### config.mk
export PLATFORM = ihp-sg13g2
export DESIGN_NAME = output_vc_credit_tracker
export DESIGN_NICKNAME = d
export VERILOG_FILES = /design/src/rtl/output_vc_credit_tracker_pkg.sv /design/src/rtl/output_vc_credit_tracker_rr_free_picker.sv /design/src/rtl/output_vc_credit_tracker.sv
export SDC_FILE = /design/constraint.sdc
export NUM_CORES = 1
export LEC_CHECK = 0
export BUFFER_PORTS_ARGS = -buffer_cell sg13g2_buf_2
export CELL_PAD_IN_SITES_DETAIL_PLACEMENT = 0
export CELL_PAD_IN_SITES_GLOBAL_PLACEMENT = 1
export CORE_MARGIN = 17
export CORE_UTILIZATION = 40
export CTS_BUF_LIST = sg13g2_buf_4 sg13g2_buf_8 sg13g2_buf_16
export DETAILED_ROUTE_END_ITERATION = 16
export PLACE_DENSITY_LB_ADDON = 0.1
export SLEW_MARGIN = 25
export SYNTH_ARGS = -nofsm -noshare
export SYNTH_HDL_FRONTEND = slang
export SYNTH_SLANG_ARGS = --single-unit
### constraint.sdc
create_clock -name clk -period 1.2 [get_ports clk]
set_input_delay 0.12 -clock clk [delete_from_list [all_inputs] [get_ports clk]]
set_output_delay 0.12 -clock clk [all_outputs]
set_load 0.02 [all_outputs]
### src/rtl/output_vc_credit_tracker_pkg.sv
// rtl/output_vc_credit_tracker_pkg.sv - NoC sizing, flit labels and VC state encoding
package output_vc_credit_tracker_pkg;

    localparam int VC_Size = 2;
    localparam int VC_NUM  = 2**VC_Size;

    typedef enum logic [1:0] {HEAD = 2'd0, BODY = 2'd1, TAIL = 2'd2, HEADTAIL = 2'd3} flit_Label;

    typedef enum logic [1:0] {FREE = 2'd0, ACTIVE = 2'd1, DRAINING = 2'd2} vc_state_t;

    function automatic logic is_head(input flit_Label l);
        return (l == HEAD) || (l == HEADTAIL);
    endfunction

    function automatic logic is_tail(input flit_Label l);
        return (l == TAIL) || (l == HEADTAIL);
    endfunction

endpackage

### src/rtl/output_vc_credit_tracker_rr_free_picker.sv
// rtl/output_vc_credit_tracker_rr_free_picker.sv - round-robin first-free search starting at ptr_i
module rr_free_picker #(
    parameter int W = 2
) (
    input  logic [2**W-1:0] free_i,
    input  logic [W-1:0]    ptr_i,
    output logic            valid_o,
    output logic [W-1:0]    idx_o
);

    localparam int N = 2**W;

    logic [W-1:0] cand;

    // W-bit candidate arithmetic gives the modulo-N wrap for free
    always_comb begin
        valid_o = 1'b0;
        idx_o   = '0;
        cand    = '0;
        for (int i = 0; i < N; i++) begin
            cand = ptr_i + W'(i);
            if (!valid_o && free_i[cand]) begin
                valid_o = 1'b1;
                idx_o   = cand;
            end
        end
    end

endmodule

### src/rtl/output_vc_credit_tracker.sv
// rtl/output_vc_credit_tracker.sv - per-output-port downstream VC state, credits and grant logic
module output_vc_credit_tracker
    import output_vc_credit_tracker_pkg::*;
#(
    parameter int BUFFER_SIZE = 8
) (
    input  logic               clk,
    input  logic               rst,
    input  logic               alloc_req_i,
    output logic               alloc_gnt_o,
    output logic [VC_Size-1:0] alloc_vc_o,
    input  logic               flit_send_i,
    input  logic [VC_Size-1:0] flit_vc_i,
    input  flit_Label          flit_label_i,
    input  logic               credit_i,
    input  logic [VC_Size-1:0] credit_vc_i,
    input  logic               release_i,
    input  logic [VC_Size-1:0] release_vc_i,
    output logic [VC_NUM-1:0]  credit_avail_o,
    output logic [VC_NUM-1:0]  vc_free_o,
    output logic               err_o
);

    localparam int            CW   = $clog2(BUFFER_SIZE + 1);
    localparam logic [CW-1:0] CMAX = CW'(BUFFER_SIZE);

    vc_state_t          state_q [VC_NUM];
    vc_state_t          state_d [VC_NUM];
    logic [CW-1:0]      cred_q  [VC_NUM];
    logic [CW-1:0]      cred_d  [VC_NUM];
    logic [VC_NUM-1:0]  first_q, first_d;
    logic [VC_Size-1:0] rr_ptr_q, rr_ptr_d;
    logic               err_q, err_d;

    logic [VC_NUM-1:0]  free_vec;
    logic [VC_NUM-1:0]  send_hit, cred_hit, rel_hit, send_ok;
    logic               pick_valid;
    logic [VC_Size-1:0] pick_idx;

    rr_free_picker #(.W(VC_Size)) u_picker (
        .free_i  (free_vec),
        .ptr_i   (rr_ptr_q),
        .valid_o (pick_valid),
        .idx_o   (pick_idx)
    );

    assign alloc_gnt_o = alloc_req_i && pick_valid && !rst;
    assign alloc_vc_o  = pick_idx;
    assign vc_free_o   = free_vec;
    assign err_o       = err_q;

    // A send into an empty buffer is still legal when a credit lands in the same cycle
    always_comb begin
        for (int v = 0; v < VC_NUM; v++) begin
            send_hit[v]       = flit_send_i && (flit_vc_i == VC_Size'(v));
            cred_hit[v]       = credit_i && (credit_vc_i == VC_Size'(v));
            rel_hit[v]        = release_i && (release_vc_i == VC_Size'(v));
            free_vec[v]       = (state_q[v] == FREE);
            credit_avail_o[v] = (state_q[v] == ACTIVE) && (cred_q[v] != '0);
            send_ok[v]        = send_hit[v] && (state_q[v] == ACTIVE) &&
                                ((cred_q[v] != '0) || cred_hit[v]);
        end
    end

    always_comb begin
        rr_ptr_d = rr_ptr_q;
        err_d    = 1'b0;
        first_d  = first_q;
        for (int v = 0; v < VC_NUM; v++) begin
            state_d[v] = state_q[v];
            cred_d[v]  = cred_q[v];
        end

        for (int v = 0; v < VC_NUM; v++) begin
            if (send_hit[v]) begin
                if (!send_ok[v]) begin
                    err_d = 1'b1;
                end else begin
                    if (first_q[v] != is_head(flit_label_i))
                        err_d = 1'b1;
                    first_d[v] = 1'b0;
                    if (is_tail(flit_label_i))
                        state_d[v] = DRAINING;
                end
            end

            if (send_ok[v] && !cred_hit[v]) begin
                cred_d[v] = cred_q[v] - CW'(1);
            end else if (cred_hit[v] && !send_ok[v]) begin
                if (cred_q[v] == CMAX)
                    err_d = 1'b1;
                else
                    cred_d[v] = cred_q[v] + CW'(1);
            end

            // Release frees the VC even when credits went missing downstream
            if (rel_hit[v]) begin
                if (state_q[v] != DRAINING) begin
                    err_d = 1'b1;
                end else begin
                    state_d[v] = FREE;
                    cred_d[v]  = CMAX;
                    if (cred_q[v] != CMAX)
                        err_d = 1'b1;
                end
            end
        end

        if (alloc_gnt_o) begin
            state_d[pick_idx] = ACTIVE;
            first_d[pick_idx] = 1'b1;
            rr_ptr_d          = pick_idx + VC_Size'(1);
        end
    end

    always_ff @(posedge clk or posedge rst) begin
        if (rst) begin
            for (int v = 0; v < VC_NUM; v++) begin
                state_q[v] <= FREE;
                cred_q[v]  <= CMAX;
            end
            first_q  <= '0;
            rr_ptr_q <= '0;
            err_q    <= 1'b0;
        end else begin
            for (int v = 0; v < VC_NUM; v++) begin
                state_q[v] <= state_d[v];
                cred_q[v]  <= cred_d[v];
            end
            first_q  <= first_d;
            rr_ptr_q <= rr_ptr_d;
            err_q    <= err_d;
        end
    end

endmodule

==> results of run 1 <==
## Yosys cell counts (all sizes together) (5+ instances only)
library cell  number  area share [%]
dfrbpq            31              39
nor2              27             5.3
a21oi             26             6.0
nand2             23             4.2
nor3              17             4.1
inv               16             2.4
o21ai             16             3.7
and2              14             3.2
nand3             14             3.2
nand2b            13             3.1
xnor2             12             4.4
a21o               8             2.6
a22oi              7             1.9
nor2b              7             1.9
or3                7             2.3
mux2               6             2.8
nand3b             5             1.6
nand4              5             1.4
nor4               5             1.4
or2                5             1.2
## per-stage QoR
stage / total power [mW] / cells / utilization [%] / hold WS (ns)
2_1_floorplan: 3.521 / 278 / - / 0.2426
4_1_cts: 4.818 / 362 / 50.01 / 0.1485
3_5_place_dp: 4.173 / 340 / 47.69 / 0.3113
6_report: 4.918 / 371 / 51.38 / 0.1550
5_1_grt: 5.252 / 371 / 51.38 / 0.1376
3_3_place_gp: 4.175 / 340 / 47.69 / 0.3008
## sequential cells by signal, summed over array words and instances (netlist names)
signal	cells
cred_q	16
err_o	1
state_q	8
rr_ptr_q	2
first_q	4
## layer usage
| metal | share of wire (%) | global-route usage, % | vias up |
|---|---|---|---|
| Metal1 | - | - | 1182 |
| Metal2 | 51 | 15.86 | 1000 |
| Metal3 | 47 | 11.06 | 28 |
| Metal4 | 1.4 | 0 | 0 |
| Metal5 | 0 | 0 | - |
## area by class of cell
type	count	area (µm²)	area share, %
multi-input cells	227	2308	48.31
repair buffers	81	675.0	14.13
flip-flops and latches	31	1528	31.98
clock inverters	7	38.10	0.7976
inverters	16	97.98	2.051
clock buffers	9	130.6	2.735
## logic make-up (layout without fill, tap and decap cells)
logic type      count (synthesis)  in the layout  synth area share (%)
simple gates                  145            145                 34.09
compound gates                 60             60                 15.33
flops                          31             31                 38.66
buf+inv                        20            113                 3.233
xor+xnor                       16             16                 5.913
mux                             6              6                 2.772
## power by group through the flow
stage / Sequential, mW / Combinational (mW) / Clock (mW)
2_1_floorplan: 2.26 / 1.26 / 0
6_report: 2.26 / 2.09 / 0.567
3_5_place_dp: 2.26 / 1.91 / 0
3_3_place_gp: 2.25 / 1.92 / 0
5_1_grt: 2.31 / 2.31 / 0.628
4_1_cts: 2.25 / 1.98 / 0.584
## path summary, 6_finish.rpt
| path | endpoint | slack, ns | cells after the start |
|---|---|---|---|
| max reg2reg | first_q[3] | 0.06 | 8 |
| max in group asynchronous | cred_q[13] | 0.44 | 4 |
| min | state_q[1] | 0.15 | 2 |
| min reg2reg | first_q[3] | 0.32 | 1 |
| max | alloc_gnt_o | 0.05 | 7 |
| min in group clk | err_o | 0.23 | 4 |
## what timing repair did
action                     4_1_cts  5_1_grt
resized for setup                1       15
setup buffers                    6        9
pin swaps                        4       10
setup endpoints to repair        3       16
==> flow_metrics.env, run 1 <==
export IMPL_rsz0062_at_grt="yes"
export IMPL_routed_via_density=5.957
export IMPL_gp_congestion=0.5006
export IMPL_dpl_cell_area_um2=4434
export IMPL_cts_buffers=9
export IMPL_crit_path_top_delay_cell="dfrbpq_2"
export IMPL_ys_ff_latch=31
export IMPL_arrival_ns=1.03
export IMPL_cts_tree="built"
export IMPL_yosysSeqAreaShare_pct=38.66
export IMPL_max_freq_mhz=871.4
export IMPL_numClockSinks=31
export IMPL_worstSetupEndpointType="primary output"
export IMPL_setup_viol=0
export IMPL_path_delay_family="simple AND/OR/NAND/NOR gates"
export IMPL_slew_violations=0
export IMPL_postLayoutCellArea_um2=4777
export IMPL_synth_distinct_cells=34
export IMPL_avgSynthCellArea_um2=14.13
export IMPL_p_sw_share_pct=33.52
export IMPL_power_frac_comb_pct=42.5
export IMPL_metal2_length_mm=4.250
export IMPL_syn_area_um2=3928
export IMPL_worst_slack_ns=0.05236
export IMPL_wl_metal3_mm=3.904
export IMPL_min_period_ns=1.148
export IMPL_p_int_mw=3.269
export IMPL_die_w_um=133.1
export IMPL_rr_startpoint="state_q[6]"
export IMPL_ir_drop_mv=11.60
export IMPL_ioPinCount=26
export IMPL_port_buffers=25
export IMPL_dr_pass1_iters=4
export IMPL_grt_usage_pct=6.599
export IMPL_worst_slew_pin_slew_ns=0.2691
export IMPL_syn_to_final_growth_pct=21.62
export IMPL_vias=2210
export IMPL_setup_worst_path_start_class="flop"
export IMPL_required_ns=1.08
export IMPL_skew_ns=0.01213
export IMPL_place_ws_ns=0.04857
export IMPL_die_area_um2=17720
export IMPL_wl_mm=8.274
export IMPL_start_util_pct=42.24
export IMPL_p_leak_nw=297.3
export IMPL_synthCells=278
export IMPL_num_tap_cells=0
export IMPL_clkTransAtPathRegs_ns=0.04
export IMPL_core_area_um2=9299
export IMPL_clk_latency_ns=0.23
export IMPL_crit_buf_inv=4
export IMPL_hold_viol_final=0
export IMPL_grt_pass1_vias=2235
export IMPL_min_path_type="in -> async"
export IMPL_slew_limit_headroom_pct=89.27
export IMPL_grt_ovfl_total=0
export IMPL_path_max_fanout=5
export IMPL_metal4_length_um=119
export IMPL_antenna_found_initial=0
export IMPL_n_antenna_cell=0
export IMPL_drc=0
export IMPL_final_common_cell="buf_1"
export IMPL_p_sw_mw=1.648
export IMPL_grt_pass1_wl_mm=13.28
export IMPL_max_cap_viol_count=0
export IMPL_clock_path_buffers=2
export IMPL_ys_flop_type="dfrbpq_1"
export IMPL_p_clk_share_pct=11.5
export IMPL_powerDensity_nw_per_um2=1029
export IMPL_wl_per_cell_um=22.30
export IMPL_fanout_violations=0
export IMPL_max_stage_delay_ns=0.20
export IMPL_place_hpwl_mm=6.396
export IMPL_tns_ns=0
export IMPL_yosysWarnings=1
export IMPL_cts_hold_buffers_added=0
export IMPL_htree_num_levels=3
export IMPL_crit_type="reg -> out"
export IMPL_pwr_share_seq_pct=46.0
export IMPL_synth_nets=292
export IMPL_final_cell_mix="47 x buf_1, 31 x buf_2, 26 x dfrbpq_1, 25 x a21oi_1, 23 x nand2_1"
export IMPL_grt_max_degree=9
export IMPL_drive_gt1_share_pct=18.33
export IMPL_ant_nets=0
export IMPL_crit_start="state_q[6]"
export IMPL_fill_cells=588
export IMPL_die_h_um=133.1
export IMPL_drt_iter0_markers=125
export IMPL_status="finished, final reports clean"
export IMPL_clock_root_buffer="buf_4"
export IMPL_worstPathCellList="or2_2 -> inv_4 -> or4_1 -> nand3_1 -> buf_2 -> inv_2 -> buf_8"
export IMPL_rows=25
export IMPL_fin_nets=380
export IMPL_period_share_pct=95.64
Note: power is estimated with default switching activity, not from simulation.
==> inputs of run 2 (changes only) <==
--- a/config.mk
+++ b/config.mk
@@ -5,14 +5,16 @@
 export SDC_FILE = /design/constraint.sdc
 export NUM_CORES = 1
 export LEC_CHECK = 0
-export BUFFER_PORTS_ARGS = -buffer_cell sg13g2_buf_2
+export BUFFER_PORTS_ARGS = -buffer_cell sg13g2_buf_4
 export CELL_PAD_IN_SITES_DETAIL_PLACEMENT = 0
 export CELL_PAD_IN_SITES_GLOBAL_PLACEMENT = 1
 export CORE_MARGIN = 17
 export CORE_UTILIZATION = 40
 export CTS_BUF_LIST = sg13g2_buf_4 sg13g2_buf_8 sg13g2_buf_16
 export DETAILED_ROUTE_END_ITERATION = 16
+export GPL_TIMING_DRIVEN = 1
 export PLACE_DENSITY_LB_ADDON = 0.1
+export REMOVE_ABC_BUFFERS = 1
 export SLEW_MARGIN = 25
 export SYNTH_ARGS = -nofsm -noshare
 export SYNTH_HDL_FRONTEND = slang
==> flow_metrics.env, run 2 (synthesized netlist as in run 1, its figures left out) <==
export IMPL_num_tap_cells=0
export IMPL_highest_layer="Metal4"
export IMPL_min_path_type="in -> reg"
export IMPL_fanout_violations=0
export IMPL_clk_latency_ns=0.23
export IMPL_instances_no_fill=347
export IMPL_final_common_cell="buf_4"
export IMPL_cts_buffers=9
export IMPL_die_h_um=133.1
export IMPL_grt_usage_pct=6.496
export IMPL_arrival_ns=1.05
export IMPL_place_hpwl_mm=6.387
export IMPL_crit_buf_inv=2
export IMPL_dpl_cell_area_um2=4496
export IMPL_ioPinCount=26
export IMPL_p_leak_nw=306.3
export IMPL_gp_congestion=0.4895
export IMPL_period_share_pct=97.19
export IMPL_clock_root_buffer="buf_4"
export IMPL_htree_num_levels=3
export IMPL_syn_to_final_growth_pct=21.06
export IMPL_slew_limit_headroom_pct=88.75
export IMPL_antenna_found_initial=0
export IMPL_wl_mm=8.194
export IMPL_start_util_pct=42.24
export IMPL_port_buffers=25
export IMPL_postLayoutCellArea_um2=4756
export IMPL_wl_per_cell_um=23.61
export IMPL_grt_pass1_wl_mm=12.77
export IMPL_grt_pass1_vias=2147
export IMPL_regMostFlops="cred_q"
export IMPL_drive_gt1_share_pct=19.31
export IMPL_ir_drop_mv=7.982
export IMPL_cts_tree="built"
export IMPL_numClockSinks=31
export IMPL_skew_ns=0.006442
export IMPL_worst_slack_ns=0.03370
export IMPL_routed_via_density=6.343
export IMPL_dr_pass1_iters=4
export IMPL_die_w_um=133.1
export IMPL_final_cell_mix="34 x buf_4, 27 x buf_1, 26 x a21oi_1, 24 x nor2_1, 24 x dfrbpq_1"
export IMPL_metal4_length_um=327
export IMPL_required_ns=1.08
export IMPL_grt_max_degree=9
export IMPL_dp_cells=328
export IMPL_max_cap_viol_count=0
export IMPL_reg_top3="cred_q: 16 flops, state_q: 8 flops, first_q: 4 flops"
export IMPL_clock_path_buffers=2
export IMPL_place_ws_ns=0.009892
export IMPL_max_freq_mhz=857.4
export IMPL_hold_viol_final=0
export IMPL_worstSetupEndpointType="primary output"
export IMPL_die_area_um2=17720
export IMPL_clkTransAtPathRegs_ns=0.04
export IMPL_path_delay_family="compound AO/OA/AOI/OAI gates"
export IMPL_largest_register_ffs=16
export IMPL_rsz0062_at_grt="yes"
export IMPL_ant_nets=0
export IMPL_vias=2201
export IMPL_powerDensity_nw_per_um2=1040
export IMPL_fin_nets=362
export IMPL_wl_metal3_mm=4.060
export IMPL_tns_ns=0
export IMPL_crit_type="reg -> out"
export IMPL_status="finished, final reports clean"
export IMPL_core_area_um2=9299
export IMPL_drc=0
export IMPL_drt_iter0_markers=106
export IMPL_worst_slew_pin_slew_ns=0.2821
export IMPL_metal2_length_mm=3.806
export IMPL_fin_util_pct=51.14
export IMPL_rows=25
export IMPL_crit_path_top_delay_cell="dfrbpq_2"
export IMPL_n_antenna_cell=0
export IMPL_max_stage_delay_ns=0.19
export IMPL_min_period_ns=1.166
export IMPL_path_max_fanout=5
export IMPL_setup_worst_path_start_class="flop"
export IMPL_grt_ovfl_total=0
export IMPL_setup_viol=0
export IMPL_slew_violations=0
export IMPL_worstPathCellList="or2_2 -> inv_4 -> a21oi_1 -> o21ai_1 -> a22oi_1 -> buf_4"
-- run 2: worst paths after layout --
path | from | slack, ns | cells after the start | end
min reg2reg | first_q[0] | 0.31 | 2 | first_q[0]
max reg2reg | state_q[7] | 0.04 | 8 | first_q[2]
min in group asynchronous | rst | 0.22 | 2 | state_q[0]
max | state_q[7] | 0.03 | 6 | alloc_vc_o[1]
max in group asynchronous | rst | 0.47 | 4 | cred_q[10]
min | flit_label_i[1] | 0.12 | 3 | state_q[3]
-- run 2: final cells by class --
class                      instances  area [µm²]
inverter                          16       96.16
clock inverter                     1       5.443
clock buffer                       9       130.6
sequential                        31        1531
multi-input combinational        227        2290
fill                             564        4543
timing repair buffer              63       702.2
-- run 2: repair_timing --
action / in CTS / in global routing
hold buffers: 0 / 0
setup endpoints to repair: 3 / 17
resized for setup: 0 / 17
gates cloned: 0 / 0
pin swaps: 5 / 9
setup buffers: 5 / 6
-- run 2: through the flow --
step / power, mW / hold WS [ns]
after floorplan: 3.504 / 0.2426
after global placement: 4.256 / 0.3084
after detailed placement: 4.257 / 0.3033
after CTS: 4.840 / 0.1122
after global routing: 5.243 / 0.1137
final: 4.945 / 0.1217
-- run 2: power breakdown --
group | internal [mW] | switching (mW)
Clock | 0.276 | 0.263
Combinational | 1.03 | 1.09
Sequential | 2.02 | 0.261
-- run 2: metal layers --
layer	vias up	GRT usage (%)
Metal1	1134	-
Metal2	1019	14.91
Metal3	48	11.29
Metal4	0	0.1854
Metal5	-	0
-- run 2: worst min-delay path, delay by kind of cell --
family / cells / cell delay (ns)
compound gates: 1 / 0.06
buf+inv: 1 / 0.07
simple gates: 1 / 0.05
==> inputs of run 3 (changes only) <==
--- a/config.mk
+++ b/config.mk
@@ -14,6 +14,7 @@
 export DETAILED_ROUTE_END_ITERATION = 16
 export GPL_TIMING_DRIVEN = 1
 export PLACE_DENSITY_LB_ADDON = 0.1
+export RECOVER_POWER = 25
 export REMOVE_ABC_BUFFERS = 1
 export SLEW_MARGIN = 25
 export SYNTH_ARGS = -nofsm -noshare
==> flow_metrics.env, run 3 (synthesized netlist as in run 1, its figures left out) <==
export IMPL_core_area_um2=9299
export IMPL_min_period_ns=1.166
export IMPL_hold_path_startpoint="flit_label_i[1]"
export IMPL_fin_nets=362
export IMPL_grt_pass1_vias=2147
export IMPL_grt_max_degree=9
export IMPL_max_stage_delay_ns=0.19
export IMPL_arrival_ns=1.05
export IMPL_grt_usage_pct=6.496
export IMPL_status="finished, final reports clean"
export IMPL_wl_per_cell_um=23.59
export IMPL_hold_viol_final=0
export IMPL_reg_top3="cred_q: 16 flops, state_q: 8 flops, first_q: 4 flops"
export IMPL_n_antenna_cell=0
export IMPL_worstPathCellList="or2_2 -> inv_4 -> a21oi_1 -> o21ai_1 -> a22oi_1 -> buf_4"
export IMPL_final_cell_mix="32 x buf_4, 28 x buf_1, 26 x a21oi_1, 24 x nor2_1, 24 x dfrbpq_1"
export IMPL_required_ns=1.08
export IMPL_rows=25
export IMPL_regMostFlops="cred_q"
export IMPL_setup_worst_path_start_class="flop"
export IMPL_postLayoutCellArea_um2=4748
export IMPL_die_h_um=133.1
export IMPL_place_ws_ns=0.009892
export IMPL_skew_ns=0.006442
export IMPL_clock_root_buffer="buf_4"
export IMPL_powerDensity_nw_per_um2=1040
export IMPL_syn_to_final_growth_pct=20.88
export IMPL_cts_buffers=9
export IMPL_holdWs_ns=0.1217
export IMPL_worst_slack_ns=0.03370
export IMPL_clkTransAtPathRegs_ns=0.04
export IMPL_place_hpwl_mm=6.387
export IMPL_cts_tree="built"
export IMPL_fanout_violations=0
export IMPL_gp_congestion=0.4895
export IMPL_slew_limit_headroom_pct=88.76
export IMPL_num_tap_cells=0
export IMPL_min_path_type="in -> reg"
export IMPL_htree_num_levels=3
export IMPL_die_w_um=133.1
export IMPL_numClockSinks=31
export IMPL_rr_startpoint="state_q[7]"
export IMPL_drive_gt1_share_pct=18.73
export IMPL_routed_via_density=6.343
export IMPL_period_share_pct=97.19
export IMPL_rsz0062_at_grt="yes"
export IMPL_whs_endpoint="state_q[3]"
export IMPL_port_buffers=25
export IMPL_path_max_fanout=5
export IMPL_worstSetupEndpointType="primary output"
export IMPL_whs_path_depth=3
export IMPL_clk_latency_ns=0.23
export IMPL_grt_pass1_wl_mm=12.77
export IMPL_dpl_cell_area_um2=4496
export IMPL_max_freq_mhz=857.4
export IMPL_ioPinCount=26
export IMPL_drt_iter0_markers=106
export IMPL_drc=0
export IMPL_reg2reg_slack_ns=0.04
export IMPL_slew_violations=0
export IMPL_ant_nets=0
export IMPL_largest_register_ffs=16
export IMPL_start_util_pct=42.24
export IMPL_worst_slew_pin_slew_ns=0.2817
export IMPL_fin_util_pct=51.06
export IMPL_crit_path_top_delay_cell="dfrbpq_2"
export IMPL_ir_drop_mv=7.983
export IMPL_reg2reg_to="first_q[2]"
export IMPL_die_area_um2=17720
export IMPL_crit_type="reg -> out"
export IMPL_max_cap_viol_count=0
export IMPL_antenna_found_initial=0
export IMPL_setup_viol=0
export IMPL_tns_ns=0
export IMPL_dr_pass1_iters=4
export IMPL_wl_mm=8.187
export IMPL_r2r_worst_path_cells=8
export IMPL_clock_path_buffers=2
export IMPL_vias=2201
export IMPL_final_common_cell="buf_4"
export IMPL_grt_ovfl_total=0
export IMPL_p_leak_nw=306.3
[run 3: cell types whose count changed in the layout (fill, tap and decap cells not counted)]
cell / change
buf_4: -2
buf_1: +1
dlygate4sd2_1: +1
[run 3: worst max-delay path by stage]
stage	slack, ns	start	endpoint	depth (start not counted)
floorplan	-0.15	rst	rr_ptr_q[1]	5
global placement	-0.003	flit_vc_i[1]	cred_q[5]	7
detailed placement	0.01	flit_vc_i[1]	cred_q[6]	7
CTS	0.003	state_q[0]	alloc_vc_o[0]	5
global route	-0.03	state_q[7]	alloc_vc_o[0]	6
finish	0.03	state_q[7]	alloc_vc_o[1]	6
[run 3: layer usage]
layer	track usage (%)	up-vias	wire, µm
Metal5	0	-	0
Metal2	14.91	1017	3798
Metal4	0.1854	0	336
Metal1	-	1134	-
Metal3	11.29	50	4053
[run 3: worst max-delay path: cells and delay by family (launching register included)]
kind,cells,cell delay [ns]
compound gates,3,0.32
buf+inv,2,0.15
flops,1,0.19
simple gates,1,0.16
[run 3: per-stage QoR]
stage,cells,power (mW)
floorplan,274,3.504
global placement,328,4.256
detailed placement,328,4.257
CTS,342,4.840
global route,347,5.238
finish,347,4.939
[run 3: area by class of cell]
| class | instances | area (µm²) |
|---|---|---|
| Clock buffer | 9 | 130.6 |
| Clock inverter | 1 | 5.443 |
| Fill cell | 565 | 4551 |
| Inverter | 16 | 96.16 |
| Multi-Input combinational cell | 227 | 2290 |
| Sequential cell | 31 | 1531 |
| Timing Repair Buffer | 63 | 694.9 |
[run 3: power breakdown]
| part | total, mW | switching (mW) | internal, mW |
|---|---|---|---|
| registers | 2.28 | 0.261 | 2.02 |
| clock network | 0.539 | 0.263 | 0.276 |
| logic | 2.12 | 1.09 | 1.03 |
[run 3: timing repair]
action	CTS	global route
hold buffers	0	0
gates resized for setup	0	17
setup buffers	5	6
endpoints found under the setup margin	3	17
pin swaps	5	9
